[src/rtl/simmem_rrsv_if.sv]
// Handshake bundle between the read-reservation initiator and its requester,
// reservation bank, memory controller and delay calculator.
interface simmem_rrsv_if #(
    parameter int unsigned NumIds         = 4,
    parameter int unsigned IdW            = 2,
    parameter int unsigned AddrW          = 32,
    parameter int unsigned LenW           = 8,
    parameter int unsigned IidW           = 6,
    parameter int unsigned MaxOutstanding = 16
);
    localparam int unsigned OutW = $clog2(MaxOutstanding + 1);

    logic              ar_valid_i;
    logic              ar_ready_o;
    logic [IdW-1:0]    ar_id_i;
    logic [AddrW-1:0]  ar_addr_i;
    logic [LenW-1:0]   ar_len_i;
    logic [NumIds-1:0] rsv_req_id_onehot_o;
    logic [LenW:0]     rsv_burst_len_o;
    logic              rsv_valid_o;
    logic              rsv_ready_i;
    logic [IidW-1:0]   rsv_iid_i;
    logic              mem_ar_valid_o;
    logic              mem_ar_ready_i;
    logic [IdW-1:0]    mem_ar_id_o;
    logic [AddrW-1:0]  mem_ar_addr_o;
    logic [LenW-1:0]   mem_ar_len_o;
    logic              dc_valid_o;
    logic              dc_ready_i;
    logic [IidW-1:0]   dc_iid_o;
    logic [LenW:0]     dc_burst_len_o;
    logic              burst_done_i;
    logic [OutW-1:0]   outstanding_o;

    modport slave (
        input  ar_valid_i, ar_id_i, ar_addr_i, ar_len_i,
        input  rsv_ready_i, rsv_iid_i, mem_ar_ready_i, dc_ready_i, burst_done_i,
        output ar_ready_o, rsv_req_id_onehot_o, rsv_burst_len_o, rsv_valid_o,
        output mem_ar_valid_o, mem_ar_id_o, mem_ar_addr_o, mem_ar_len_o,
        output dc_valid_o, dc_iid_o, dc_burst_len_o, outstanding_o
    );

    modport master (
        output ar_valid_i, ar_id_i, ar_addr_i, ar_len_i,
        output rsv_ready_i, rsv_iid_i, mem_ar_ready_i, dc_ready_i, burst_done_i,
        input  ar_ready_o, rsv_req_id_onehot_o, rsv_burst_len_o, rsv_valid_o,
        input  mem_ar_valid_o, mem_ar_id_o, mem_ar_addr_o, mem_ar_len_o,
        input  dc_valid_o, dc_iid_o, dc_burst_len_o, outstanding_o
    );
endinterface

[src/rtl/simmem_rrsv_initiator.sv]
// Read-reservation initiator: reserves a bank iid per AR burst, then forwards to memory and delay calculator.
// Optional macro SIMMEM_RRSV_ERR_EN adds a sticky err_underflow_o output.
module simmem_rrsv_initiator #(
    parameter int unsigned NumIds         = 4,
    parameter int unsigned IdW            = 2,
    parameter int unsigned AddrW          = 32,
    parameter int unsigned LenW           = 8,
    parameter int unsigned IidW           = 6,
    parameter int unsigned MaxOutstanding = 16
) (
    input  logic           clk_i,
    input  logic           rst_ni,
    simmem_rrsv_if.slave   bus
`ifdef SIMMEM_RRSV_ERR_EN
    ,
    output logic           err_underflow_o
`endif
);
    localparam int unsigned OutW = $clog2(MaxOutstanding + 1);
    localparam logic [OutW-1:0] MaxOut = OutW'(MaxOutstanding);

    typedef enum logic [1:0] {IDLE = 2'd0, RSV = 2'd1, FWD = 2'd2} state_e;

    state_e            state_r;
    logic              ar_ready_r;
    logic              rsv_valid_r;
    logic              mem_valid_r;
    logic              dc_valid_r;
    logic              mem_done_r;
    logic              dc_done_r;
    logic [IdW-1:0]    id_r;
    logic [AddrW-1:0]  addr_r;
    logic [LenW-1:0]   len_r;
    logic [LenW:0]     burst_len_r;
    logic [NumIds-1:0] onehot_r;
    logic [IidW-1:0]   iid_r;
    logic [OutW-1:0]   outstanding_r;

    logic              ar_hs_s;
    logic              rsv_hs_s;
    logic              mem_hs_s;
    logic              dc_hs_s;
    logic              dec_s;
    logic              fwd_last_s;
    logic              ar_ready_n_s;
    logic [OutW-1:0]   out_n_s;

    // Handshakes, next outstanding count and FWD completion.
    always_comb begin
        ar_hs_s  = bus.ar_valid_i && ar_ready_r;
        rsv_hs_s = rsv_valid_r && bus.rsv_ready_i;
        mem_hs_s = mem_valid_r && bus.mem_ar_ready_i;
        dc_hs_s  = dc_valid_r && bus.dc_ready_i;
        // A release at zero only counts when it pairs with a same-cycle reservation.
        dec_s    = bus.burst_done_i && ((outstanding_r != {OutW{1'b0}}) || rsv_hs_s);
        out_n_s  = outstanding_r;
        if (rsv_hs_s && !dec_s) begin
            out_n_s = outstanding_r + {{(OutW-1){1'b0}}, 1'b1};
        end else if (!rsv_hs_s && dec_s) begin
            out_n_s = outstanding_r - {{(OutW-1){1'b0}}, 1'b1};
        end else begin
            out_n_s = outstanding_r;
        end
        fwd_last_s   = (mem_done_r || mem_hs_s) && (dc_done_r || dc_hs_s);
        ar_ready_n_s = (out_n_s < MaxOut);
    end

    // Control FSM with all registered outputs and latched request payload.
    always_ff @(posedge clk_i or negedge rst_ni) begin
        if (!rst_ni) begin
            state_r       <= IDLE;
            ar_ready_r    <= 1'b1;
            rsv_valid_r   <= 1'b0;
            mem_valid_r   <= 1'b0;
            dc_valid_r    <= 1'b0;
            mem_done_r    <= 1'b0;
            dc_done_r     <= 1'b0;
            id_r          <= {IdW{1'b0}};
            addr_r        <= {AddrW{1'b0}};
            len_r         <= {LenW{1'b0}};
            burst_len_r   <= {(LenW+1){1'b0}};
            onehot_r      <= {NumIds{1'b0}};
            iid_r         <= {IidW{1'b0}};
            outstanding_r <= {OutW{1'b0}};
        end else begin
            outstanding_r <= out_n_s;
            case (state_r)
                IDLE: begin
                    if (ar_hs_s) begin
                        id_r        <= bus.ar_id_i;
                        addr_r      <= bus.ar_addr_i;
                        len_r       <= bus.ar_len_i;
                        burst_len_r <= {1'b0, bus.ar_len_i} + {{LenW{1'b0}}, 1'b1};
                        onehot_r    <= {{(NumIds-1){1'b0}}, 1'b1} << bus.ar_id_i;
                        rsv_valid_r <= 1'b1;
                        ar_ready_r  <= 1'b0;
                        state_r     <= RSV;
                    end else begin
                        ar_ready_r  <= ar_ready_n_s;
                    end
                end
                RSV: begin
                    ar_ready_r <= 1'b0;
                    if (rsv_hs_s) begin
                        iid_r       <= bus.rsv_iid_i;
                        rsv_valid_r <= 1'b0;
                        mem_valid_r <= 1'b1;
                        dc_valid_r  <= 1'b1;
                        mem_done_r  <= 1'b0;
                        dc_done_r   <= 1'b0;
                        state_r     <= FWD;
                    end
                end
                FWD: begin
                    if (mem_hs_s) begin
                        mem_valid_r <= 1'b0;
                        mem_done_r  <= 1'b1;
                    end
                    if (dc_hs_s) begin
                        dc_valid_r <= 1'b0;
                        dc_done_r  <= 1'b1;
                    end
                    if (fwd_last_s) begin
                        ar_ready_r <= ar_ready_n_s;
                        state_r    <= IDLE;
                    end else begin
                        ar_ready_r <= 1'b0;
                    end
                end
                default: begin
                    state_r     <= IDLE;
                    rsv_valid_r <= 1'b0;
                    mem_valid_r <= 1'b0;
                    dc_valid_r  <= 1'b0;
                    ar_ready_r  <= ar_ready_n_s;
                end
            endcase
        end
    end

`ifdef SIMMEM_RRSV_ERR_EN
    logic underflow_s;
    logic err_r;

    // Release with nothing outstanding and no pairing reservation.
    always_comb begin
        underflow_s = bus.burst_done_i && (outstanding_r == {OutW{1'b0}}) && !rsv_hs_s;
    end

    // Sticky underflow flag, cleared only by reset.
    always_ff @(posedge clk_i or negedge rst_ni) begin
        if (!rst_ni) begin
            err_r <= 1'b0;
        end else begin
            err_r <= err_r || underflow_s;
        end
    end

    assign err_underflow_o = err_r;
`endif

    assign bus.ar_ready_o          = ar_ready_r;
    assign bus.rsv_valid_o         = rsv_valid_r;
    assign bus.rsv_req_id_onehot_o = onehot_r;
    assign bus.rsv_burst_len_o     = burst_len_r;
    assign bus.mem_ar_valid_o      = mem_valid_r;
    assign bus.mem_ar_id_o         = id_r;
    assign bus.mem_ar_addr_o       = addr_r;
    assign bus.mem_ar_len_o        = len_r;
    assign bus.dc_valid_o          = dc_valid_r;
    assign bus.dc_iid_o            = iid_r;
    assign bus.dc_burst_len_o      = burst_len_r;
    assign bus.outstanding_o       = outstanding_r;
endmodule

[src/flat_wrapper.sv]
// flat-port wrapper written by rule: the top's interface ports become plain ports
module simmem_rrsv_initiator_flat 
#(
    parameter int unsigned NumIds         = 4,
    parameter int unsigned IdW            = 2,
    parameter int unsigned AddrW          = 32,
    parameter int unsigned LenW           = 8,
    parameter int unsigned IidW           = 6,
    parameter int unsigned MaxOutstanding = 16
)
  (clk_i, rst_ni, bus_ar_valid_i, bus_ar_id_i, bus_ar_addr_i, bus_ar_len_i, bus_rsv_ready_i, bus_rsv_iid_i, bus_mem_ar_ready_i, bus_dc_ready_i, bus_burst_done_i, bus_ar_ready_o, bus_rsv_req_id_onehot_o, bus_rsv_burst_len_o, bus_rsv_valid_o, bus_mem_ar_valid_o, bus_mem_ar_id_o, bus_mem_ar_addr_o, bus_mem_ar_len_o, bus_dc_valid_o, bus_dc_iid_o, bus_dc_burst_len_o, bus_outstanding_o);
  simmem_rrsv_if #(.NumIds(NumIds), .IdW(IdW), .AddrW(AddrW), .LenW(LenW), .IidW(IidW), .MaxOutstanding(MaxOutstanding)) bus_i ();
  input  logic clk_i;
  input  logic rst_ni;
  input wire logic [$bits(bus_i.ar_valid_i)-1:0] bus_ar_valid_i;
  input wire logic [$bits(bus_i.ar_id_i)-1:0] bus_ar_id_i;
  input wire logic [$bits(bus_i.ar_addr_i)-1:0] bus_ar_addr_i;
  input wire logic [$bits(bus_i.ar_len_i)-1:0] bus_ar_len_i;
  input wire logic [$bits(bus_i.rsv_ready_i)-1:0] bus_rsv_ready_i;
  input wire logic [$bits(bus_i.rsv_iid_i)-1:0] bus_rsv_iid_i;
  input wire logic [$bits(bus_i.mem_ar_ready_i)-1:0] bus_mem_ar_ready_i;
  input wire logic [$bits(bus_i.dc_ready_i)-1:0] bus_dc_ready_i;
  input wire logic [$bits(bus_i.burst_done_i)-1:0] bus_burst_done_i;
  output wire logic [$bits(bus_i.ar_ready_o)-1:0] bus_ar_ready_o;
  output wire logic [$bits(bus_i.rsv_req_id_onehot_o)-1:0] bus_rsv_req_id_onehot_o;
  output wire logic [$bits(bus_i.rsv_burst_len_o)-1:0] bus_rsv_burst_len_o;
  output wire logic [$bits(bus_i.rsv_valid_o)-1:0] bus_rsv_valid_o;
  output wire logic [$bits(bus_i.mem_ar_valid_o)-1:0] bus_mem_ar_valid_o;
  output wire logic [$bits(bus_i.mem_ar_id_o)-1:0] bus_mem_ar_id_o;
  output wire logic [$bits(bus_i.mem_ar_addr_o)-1:0] bus_mem_ar_addr_o;
  output wire logic [$bits(bus_i.mem_ar_len_o)-1:0] bus_mem_ar_len_o;
  output wire logic [$bits(bus_i.dc_valid_o)-1:0] bus_dc_valid_o;
  output wire logic [$bits(bus_i.dc_iid_o)-1:0] bus_dc_iid_o;
  output wire logic [$bits(bus_i.dc_burst_len_o)-1:0] bus_dc_burst_len_o;
  output wire logic [$bits(bus_i.outstanding_o)-1:0] bus_outstanding_o;
  assign bus_i.ar_valid_i = bus_ar_valid_i;
  assign bus_i.ar_id_i = bus_ar_id_i;
  assign bus_i.ar_addr_i = bus_ar_addr_i;
  assign bus_i.ar_len_i = bus_ar_len_i;
  assign bus_i.rsv_ready_i = bus_rsv_ready_i;
  assign bus_i.rsv_iid_i = bus_rsv_iid_i;
  assign bus_i.mem_ar_ready_i = bus_mem_ar_ready_i;
  assign bus_i.dc_ready_i = bus_dc_ready_i;
  assign bus_i.burst_done_i = bus_burst_done_i;
  assign bus_ar_ready_o = bus_i.ar_ready_o;
  assign bus_rsv_req_id_onehot_o = bus_i.rsv_req_id_onehot_o;
  assign bus_rsv_burst_len_o = bus_i.rsv_burst_len_o;
  assign bus_rsv_valid_o = bus_i.rsv_valid_o;
  assign bus_mem_ar_valid_o = bus_i.mem_ar_valid_o;
  assign bus_mem_ar_id_o = bus_i.mem_ar_id_o;
  assign bus_mem_ar_addr_o = bus_i.mem_ar_addr_o;
  assign bus_mem_ar_len_o = bus_i.mem_ar_len_o;
  assign bus_dc_valid_o = bus_i.dc_valid_o;
  assign bus_dc_iid_o = bus_i.dc_iid_o;
  assign bus_dc_burst_len_o = bus_i.dc_burst_len_o;
  assign bus_outstanding_o = bus_i.outstanding_o;
  simmem_rrsv_initiator #(.NumIds(NumIds), .IdW(IdW), .AddrW(AddrW), .LenW(LenW), .IidW(IidW), .MaxOutstanding(MaxOutstanding)) u_core (.clk_i(clk_i), .rst_ni(rst_ni), .bus(bus_i));
endmodule
[config.mk]
export PLATFORM = asap7
export DESIGN_NAME = simmem_rrsv_initiator_flat
export DESIGN_NICKNAME = d
export VERILOG_FILES = /design/src/rtl/simmem_rrsv_if.sv /design/src/rtl/simmem_rrsv_initiator.sv /design/src/flat_wrapper.sv
export SDC_FILE = /design/constraint.sdc
export NUM_CORES = 1
export LEC_CHECK = 0
export ABC_AREA = 1
export BUFFER_PORTS_ARGS = -buffer_cell BUFx2_ASAP7_75t_R
export CORE_MARGIN = 2.5
export CORE_UTILIZATION = 40
export CORNER = BC
export DETAILED_ROUTE_END_ITERATION = 6
export GPL_TIMING_DRIVEN = 0
export MAX_ROUTING_LAYER = M5
export PLACE_DENSITY = 0.77
export SKIP_CTS_REPAIR_TIMING = 1
export SLEW_MARGIN = 5
export SYNTH_ARGS = -nofsm -noshare
export SYNTH_HDL_FRONTEND = slang
export SYNTH_SLANG_ARGS = --single-unit
export TNS_END_PERCENT = 10
[constraint.sdc]
# times in ps, capacitances in fF
create_clock -name clk_i -period 175 [get_ports clk_i]
set_clock_uncertainty 15 [all_clocks]
set_input_delay 35 -clock clk_i [delete_from_list [all_inputs] [get_ports clk_i]]
set_output_delay 35 -clock clk_i [all_outputs]
set_load 2 [all_outputs]
==> flow_summary.ini, run 1 <==
[finish]
drive_gt1_share_pct = 41.7
seq_area_um2 = 28.1
multi_input_area_um2 = 19.4
layout_commonest_cell = BUFx2
fillers = 626
nets = 734
final_util_pct = 61.9
final_cell_mix = BUFx2, INVx1, DFFASRHQNx1, TIEHIx1, AO21x1
antenna_cells = 0
syn_to_final_growth_pct = 48.3

[clocking]
clock-sinks = 74
cts.clk_slew.worst_paths_ps = 17
clockBufferDepth = 2
root_buffer = BUFx4
cts_buffers = 9
clk_latency_ps = 47
cts_tree = done
htreeDepth = 3

[route]
drtIter0Drc = 80
via_per_inst = 5.78
vias = 4424
wl_m4_um = 218
drc = 0
wl_m3_um = 682
drtPass1Iterations = 4
wire_per_inst_um = 1.99
wl_mm = 1.52
ant_nets = 0
wl_m2_um = 529

[die]
dieHeight_um = 16.5
rows = 41
ioPinCount = 134
die_area_um2 = 271
design.core.area_um2 = 126
die_w_um = 16.5
start_util_pct = 41.7

[sta]
setup_viol = 18
hold_viol = 0
fin_setup_tns_ps = -85.2
tightest_slew_ps = 293
post-route-min-period_ps = 187
setup_ws_ps = -12.3
maxSlewHeadroom_pct = 8.30
fmax_ghz = 5.34
grt_setup_unrepaired = true
maxSlewViolCount = 0
period_share_pct = 107

[placed_design]
globalplace.congestion = 0.594
port_buffers = 133
hpwl_mm = 1.10
pre_cts_slack_ps = -14.1

[setup_path]
required_ps = 194
reg2reg_depth = 6
startpoint_type = flop
worst-path-max-fanout = 3
critPathKind = flop to flop
worstPathArrival_ps = 206
rrSetupSlack_ps = -12
crit_end = u_core.bus.outstanding_o[0]$_DFFE_PN0P_
worstSetupStartpoint = u_core.bus.rsv_valid_o$_DFFE_PN0P_
cp-end-kind = flop
r2r_end = u_core.bus.outstanding_o[0]$_DFFE_PN0P_
timing.rr.start = u_core.bus.rsv_valid_o$_DFFE_PN0P_

[global_route]
grt_overflow = 0
grtUsageTotal_pct = 8.03
grt_pass1_wl_mm = 2.07
grt_pass1_vias = 3872
grt_start_max_net_pins = 75

[power]
p_per_area_nw_per_um2 = 48400
ir_worst_vdd_mv = 13.2
leakagePower_nw = 39.1
p_total_mw = 3.78

[outcome]
violations = setup timing
status = finished with violations

[synthesis]
ys.warnings.count = 1
synthDistinctLibCells = 27
syn_inst = 381
synth-seq-cells = 74
syn_avg_cell_area_um2 = 0.138
netlist_area_um2 = 52.6
ys_seq_area_share_pct = 53.3

[flow_run]
maxCapViolCount = 0

[hold_path]
hp-class = input port to flop
min_delay_path_depth = 4
[where the power goes]
| part | total (mW) | switching [mW] | leakage [nW] | internal [mW] |
|---|---|---|---|---|
| sequential | 1.16 | 0.129 | 8.35 | 1.03 |
| clock | 0.504 | 0.214 | 1.69 | 0.290 |
| combinational | 2.11 | 1.08 | 29.0 | 1.03 |
[worst min path at each step]
| stage | startpoint | end | slack, ps |
|---|---|---|---|
| 2_1_floorplan | rst_ni | u_core.bus.ar_ready_o$_DFF_PN1_ | -6 |
| 3_3_place_gp | u_core.bus.mem_ar_valid_o$_DFFE_PN0P_ | u_core.bus.mem_ar_valid_o$_DFFE_PN0P_ | 23 |
| 3_5_place_dp | u_core.bus.mem_ar_valid_o$_DFFE_PN0P_ | u_core.bus.mem_ar_valid_o$_DFFE_PN0P_ | 23 |
| 4_1_cts | bus_ar_id_i[1] | u_core.bus.rsv_req_id_onehot_o[3]$_DFFE_PN0P_ | -18 |
| 5_1_grt | bus_ar_len_i[7] | u_core.bus.mem_ar_len_o[7]$_DFFE_PN0P_ | 0.8 |
| 6_report | bus_ar_len_i[4] | u_core.bus.dc_burst_len_o[4]$_DFFE_PN0P_ | 3 |
[synth_stat cells]
cell	count	area share, %
INVx1	84	7.0
DFFASRHQNx1	74	53
AO21x1	60	10
AND3x1	45	7.5
NAND2x1	24	4.0
BUFx2	21	2.9
NOR2x1	20	3.3
OAI21x1	10	2.2
AND2x2	8	1.3
XOR2x2	6	1.8
AOI21x1	4	0.89
AO22x1	3	0.75
INVx2	3	0.33
AO32x1	2	0.44
NAND2x2	2	0.55
NAND3x1	2	0.61
NOR2x2	2	0.55
OAI22x1	2	0.55
AND2x4	1	0.28
AOI211x1	1	0.33
BUFx3	1	0.17
BUFx6f	1	0.28
NOR3x1	1	0.30
OR2x2	1	0.17
OR3x1	1	0.17
OR4x1	1	0.19
TIEHIx1	1	0.083
[cells by family (layout without fill, tap and decap cells)]
kind of cell           after synthesis  count (layout)  synth area share [%]
other                                1              74                0.0831
buffers and inverters              110             337                  10.7
flip-flops                          74              74                  53.3
XOR/XNOR                             6               6                  1.83
AND/OR/NAND/NOR                    108             110                  19.0
AO/OA/AOI/OAI                       82              82                  15.2
[registers in the layout, indices dropped and copies added (netlist names)]
register and flops:
u_core.bus.mem_ar_valid_o 1, u_core.bus.dc_iid_o 6, u_core.bus.dc_valid_o 1, u_core.bus.rsv_req_id_onehot_o 4
u_core.dc_done_r 1, u_core.bus.mem_ar_len_o 8, u_core.bus.dc_burst_len_o 9, u_core.state_r 2
u_core.bus.mem_ar_id_o 2, u_core.bus.mem_ar_addr_o 32, u_core.bus.outstanding_o 5, u_core.mem_done_r 1
u_core.bus.ar_ready_o 1, u_core.bus.rsv_valid_o 1
[through the flow]
step           instances  cell area, um^2  hold slack, ps
3_5_place_dp         669             67.9            23.4
2_1_floorplan        454             55.8           -5.79
6_report             765             78.0            2.91
5_1_grt              765             78.0           0.822
3_3_place_gp         669             67.9            23.0
4_1_cts              684             69.9           -17.7
[worst max-delay path: stages, from the launching register on]
cell and delay [ps]:
DFFASRHQNx1 48, BUFx3 18, NOR2x2 11, NOR2x1 14, OAI21x1 17, NAND2x1 21
XOR2x2 29
[routing by layer]
layer	up-vias	part of all wire (%)	track usage (%)
M4	71	14	4.05
M5	0	5.9	2.89
M6	0	0	-
M7	-	0	-
M3	346	45	11.2
M1	1701	-	-
M2	2306	35	12.4
[layout make-up]
| class | instances | share of cell area, % |
|---|---|---|
| plain buffers | 23 | 2.60 |
| well taps | 82 | 3.06 |
| tie cells | 74 | 4.15 |
| flip-flops and latches | 74 | 36.0 |
| inverters | 87 | 5.06 |
| multi-input cells | 198 | 24.9 |
| clock buffers | 15 | 2.56 |
| repair buffers | 212 | 21.7 |
(Power assumes the default switching activity.)
==> run 2, diff against run 1 <==
--- a/config.mk
+++ b/config.mk
@@ -13,7 +13,7 @@
 export DETAILED_ROUTE_END_ITERATION = 6
 export GPL_TIMING_DRIVEN = 0
 export MAX_ROUTING_LAYER = M5
-export PLACE_DENSITY = 0.77
+export PLACE_DENSITY = 0.76
 export SKIP_CTS_REPAIR_TIMING = 1
 export SLEW_MARGIN = 5
 export SYNTH_ARGS = -nofsm -noshare
==> flow_summary.ini, run 2 (synthesized netlist as in run 1, its figures left out) <==
[global_route]
grt_start_max_net_pins = 75
grt_pass1_wl_mm = 2.06
grt_pass1_vias = 3878
grt_overflow = 0
grtUsageTotal_pct = 7.95

[finish]
nets = 726
drive_gt1_share_pct = 41.7
final_cell_area_um2 = 76.7
largest_reg_flops = 32
layout_commonest_cell = BUFx2
final_util_pct = 60.8
antenna_cells = 0
final_cell_mix = BUFx2, INVx1, DFFASRHQNx1, TIEHIx1, AO21x1
syn_to_final_growth_pct = 45.7

[route]
wl_m4_um = 214
drtPass1Iterations = 3
drtIter0Drc = 105
wl_m2_um = 505
wire_per_inst_um = 1.95
ant_nets = 0
wl_m3_um = 668
vias = 4465
drc = 0
wl_mm = 1.48
via_per_inst = 5.89

[placed_design]
port_buffers = 133
placed_area_um2 = 67.9
globalplace.congestion = 0.572
hpwl_mm = 1.10

[die]
ioPinCount = 134
rows = 41
dieHeight_um = 16.5
design.core.area_um2 = 126
die_w_um = 16.5
die_area_um2 = 271
start_util_pct = 41.7

[clocking]
clk_latency_ps = 47
clock-sinks = 74
cts_tree = done
cts_buffers = 9
cts.clk_slew.worst_paths_ps = 17
root_buffer = BUFx4
clockBufferDepth = 2
htreeDepth = 3

[sta]
post-route-min-period_ps = 185
fmax_ghz = 5.39
maxSlewViolCount = 0
grt_setup_unrepaired = true
period_share_pct = 106
hold_viol = 0
maxSlewHeadroom_pct = 20.2
setup_viol = 21
tightest_slew_ps = 255
setup_ws_ps = -10.4

[setup_path]
path_delay_family = simple AND/OR/NAND/NOR gates
worstPathArrival_ps = 203
startpoint_type = flop
cp-end-kind = flop
timing.rr.start = u_core.bus.ar_ready_o$_DFF_PN1_
critPathKind = flop to flop
worstSetupStartpoint = u_core.bus.ar_ready_o$_DFF_PN1_
worst-path-buf-inv = 2
required_ps = 193
path_cells = INVx2, AND2x4, NAND2x2, BUFx6f, NOR2x1, AO21x1, AOI21x1
slowest_stage = DFFASRHQNx1
slowest_delay_ps = 43
worst-path-max-fanout = 10

[hold_path]
holdCritStartpoint = bus_ar_len_i[7]
hp-class = input port to flop

[outcome]
violations = setup timing
status = finished with violations

[power]
leakagePower_nw = 37.2
p_per_area_nw_per_um2 = 47600
ir_worst_vdd_mv = 13.8

[flow_run]
maxCapViolCount = 0
## run 2: changes by cell type in the layout (fill, tap and decap cells not counted), sizes merged
cell / delta
NAND2: -1
BUF: -9
AND2: -1
INV: +4
## run 2: worst paths after layout
check                                                           end  cells after the start  slack [ps]
max reg2reg                u_core.bus.dc_burst_len_o[5]$_DFFE_PN0P_                      7         -10
max                        u_core.bus.dc_burst_len_o[5]$_DFFE_PN0P_                      7         -10
max in group asynchronous           u_core.bus.ar_ready_o$_DFF_PN1_                      1          32
min reg2reg                u_core.bus.dc_burst_len_o[8]$_DFFE_PN0P_                      1          25
min in group asynchronous    u_core.bus.mem_ar_len_o[6]$_DFFE_PN0P_                      1          21
min                          u_core.bus.mem_ar_len_o[7]$_DFFE_PN0P_                      4           3
## run 2: power breakdown
| group | internal (mW) | switching, mW |
|---|---|---|
| Clock | 0.205 | 0.225 |
| Combinational | 0.991 | 1.06 |
| Sequential | 1.03 | 0.133 |
## run 2: metal layers
layer | track usage [%] | vias up | share of wire (%)
M1 | - | 1684 | -
M2 | 12.2 | 2393 | 34
M3 | 11.4 | 310 | 45
M4 | 4.05 | 78 | 14
M5 | 2.42 | 0 | 6.1
M6 | - | 0 | 0
M7 | - | - | 0
## run 2: worst reg2reg max path, delay by kind of cell (launching register included)
| kind | cells | stage delay, ps |
|---|---|---|
| AO/OA/AOI/OAI | 2 | 27 |
| buffers and inverters | 2 | 29 |
| flip-flops | 1 | 43 |
| AND/OR/NAND/NOR | 3 | 56 |
## run 2: per-stage QoR
step	TNS (ps)	instances	hold WS (ps)	setup slack, ps	total power, mW
2_1_floorplan	0	454	-5.79	1.02	2.43
3_3_place_gp	-222	669	23.1	-10.3	2.96
3_5_place_dp	-298	669	23.6	-11.6	2.99
4_1_cts	-574	685	-16.7	-19.7	3.41
5_1_grt	-321	758	0.606	-15.7	3.80
6_report	-97.3	758	2.67	-10.4	3.65
## run 2: cell type report
cell class                 instances  area [um^2]
inverter                          87         3.97
buffer                            23         1.94
sequential                        74         28.1
tap                               82         2.39
fill                             613         49.5
timing repair buffer             206         16.2
clock inverter                     4        0.292
multi-input combinational        196         19.2
tie                               74         3.24
clock buffer                      12         1.40
==> run 3, diff against run 2 <==
--- a/config.mk
+++ b/config.mk
@@ -8,12 +8,13 @@
 export ABC_AREA = 1
 export BUFFER_PORTS_ARGS = -buffer_cell BUFx2_ASAP7_75t_R
 export CORE_MARGIN = 2.5
-export CORE_UTILIZATION = 40
+export CORE_UTILIZATION = 52
 export CORNER = BC
 export DETAILED_ROUTE_END_ITERATION = 6
 export GPL_TIMING_DRIVEN = 0
 export MAX_ROUTING_LAYER = M5
-export PLACE_DENSITY = 0.76
+export PLACE_DENSITY = 0.9
+export REMOVE_ABC_BUFFERS = 1
 export SKIP_CTS_REPAIR_TIMING = 1
 export SLEW_MARGIN = 5
 export SYNTH_ARGS = -nofsm -noshare
==> constraint.sdc (replaced) <==
# times in ps, capacitances in fF
create_clock -name clk_i -period 208 [get_ports clk_i]
set_clock_uncertainty 15 [all_clocks]
set_input_delay 41.6 -clock clk_i [delete_from_list [all_inputs] [get_ports clk_i]]
set_output_delay 41.6 -clock clk_i [all_outputs]
set_load 2 [all_outputs]
==> flow_summary.ini, run 3 (synthesized netlist as in run 1, its figures left out) <==
[power]
power_frac_clock_pct = 11.0
p_total_mw = 2.86
pwr-share-seq_pct = 34.5
leakagePower_nw = 33.6
p_sw_share_pct = 41.4
ir_worst_vdd_mv = 11.9
internal-power_mw = 1.67
switchingPower_mw = 1.18
pwr-share-comb_pct = 54.6
p_per_area_nw_per_um2 = 39500

[route]
drc = 0
wl_m3_um = 675
wl_m4_um = 218
vias = 4380
via_per_inst = 6.14
wire_per_inst_um = 2.02
drtPass1Iterations = 3
drtIter0Drc = 100
ant_nets = 0
wl_m2_um = 471
wl_mm = 1.44
routed.top_layer = M5

[clocking]
cts_tree = done
root_buffer = BUFx2
cts_buffers = 9
cts.clk_slew.worst_paths_ps = 28
clock-sinks = 74
clockBufferDepth = 2
clk_latency_ps = 47
htreeDepth = 3

[hold_path]
hp-class = input port to flop
holdCritStartpoint = bus_ar_len_i[6]
min_delay_path_depth = 3
holdPathEnd = u_core.bus.dc_burst_len_o[8]$_DFFE_PN0P_

[sta]
setup_viol = 0
setup_ws_ps = 7.66
hold_viol = 0
maxSlewViolCount = 0
maxSlewHeadroom_pct = 22.2
fin_hold_ws_ps = 1.39
tightest_slew_ps = 249
fmax_ghz = 4.99
period_share_pct = 96.3
fin_setup_tns_ps = 0
grt_setup_unrepaired = false
post-route-min-period_ps = 200

[finish]
drive_gt1_share_pct = 36.5
final_cell_area_um2 = 72.3
syn_to_final_growth_pct = 37.5
antenna_cells = 0
fillers = 462
largest_reg_flops = 32
final_util_pct = 74.5
final_cell_count_no_fill = 713
final_cell_mix = BUFx2, INVx1, DFFASRHQNx1, TIEHIx1, AO21x1
nets = 691
layout_commonest_cell = BUFx2

[setup_path]
reg2reg_depth = 4
startpoint_type = flop
timing.rr.start = u_core.state_r[0]$_DFFE_PN0P_
critPathKind = flop to primary output
cp-end-kind = primary output
rrSetupSlack_ps = 8
worst-path-max-fanout = 5
worstPathArrival_ps = 144
r2r_end = u_core.bus.rsv_req_id_onehot_o[3]$_DFFE_PN0P_
required_ps = 151
path_cells = INVx1, BUFx2
slowest_delay_ps = 57
worstSetupStartpoint = u_core.bus.outstanding_o[3]$_DFFE_PN0P_
slowest_stage = DFFASRHQNx1

[die]
die_w_um = 15.1
rows = 36
start_util_pct = 54.2
dieHeight_um = 15.1
design.core.area_um2 = 97.1
die_area_um2 = 227
ioPinCount = 134

[flow_run]
maxCapViolCount = 0

[global_route]
grt_overflow = 0
grtUsageTotal_pct = 8.67
grt_pass1_wl_mm = 1.96
grt_pass1_vias = 3694
grt_start_max_net_pins = 75

[placed_design]
port_buffers = 133
pre_cts_slack_ps = -130
globalplace.congestion = 0.569
hpwl_mm = 1.02
placed_area_um2 = 65.8
dp.cells = 636

[outcome]
status = finished clean
-- run 3: cell type report --
type                            count  area [um^2]  share of cell area (%)
Sequential cell                    74         28.1                    38.8
Timing Repair Buffer              189         13.9                    19.3
Tap cell                           72         2.10                    2.90
Clock inverter                      5        0.437                   0.605
Tie cell                           74         3.24                    4.47
Clock buffer                       11        0.962                    1.33
Inverter                           87         3.85                    5.32
Multi-Input combinational cell    201         19.8                    27.3
-- run 3: how the worst max path moves through the flow --
stage                                                           to  cells past startpoint
after floorplan           u_core.bus.dc_burst_len_o[7]$_DFFE_PN0P_                      6
after global placement    u_core.bus.dc_burst_len_o[7]$_DFFE_PN0P_                      6
after detailed placement  u_core.bus.dc_burst_len_o[7]$_DFFE_PN0P_                      6
after CTS                 u_core.bus.dc_burst_len_o[7]$_DFFE_PN0P_                      6
after global routing                          bus_outstanding_o[3]                      2
final                                         bus_outstanding_o[3]                      2
-- run 3: worst max-delay path, delay by kind of cell, from the launching register on --
| family | cells | cell delay (ps) |
|---|---|---|
| flip-flops | 1 | 57 |
| buffers and inverters | 2 | 39 |
-- run 3: routing by layer --
| metal | vias up | GRT usage, % |
|---|---|---|
| M7 | - | - |
| M6 | 0 | - |
| M5 | 0 | 2.74 |
| M4 | 68 | 4.40 |
| M3 | 372 | 11.9 |
| M2 | 2321 | 13.9 |
| M1 | 1619 | - |
-- run 3: power by group through the flow --
stage	sequential (mW)	clock (mW)	combinational, mW
global placement	0.993	0	1.43
floorplan	0.983	0	0.994
global route	1.00	0.330	1.64
CTS	0.981	0.316	1.45
detailed placement	0.998	0	1.45
finish	0.986	0.313	1.56
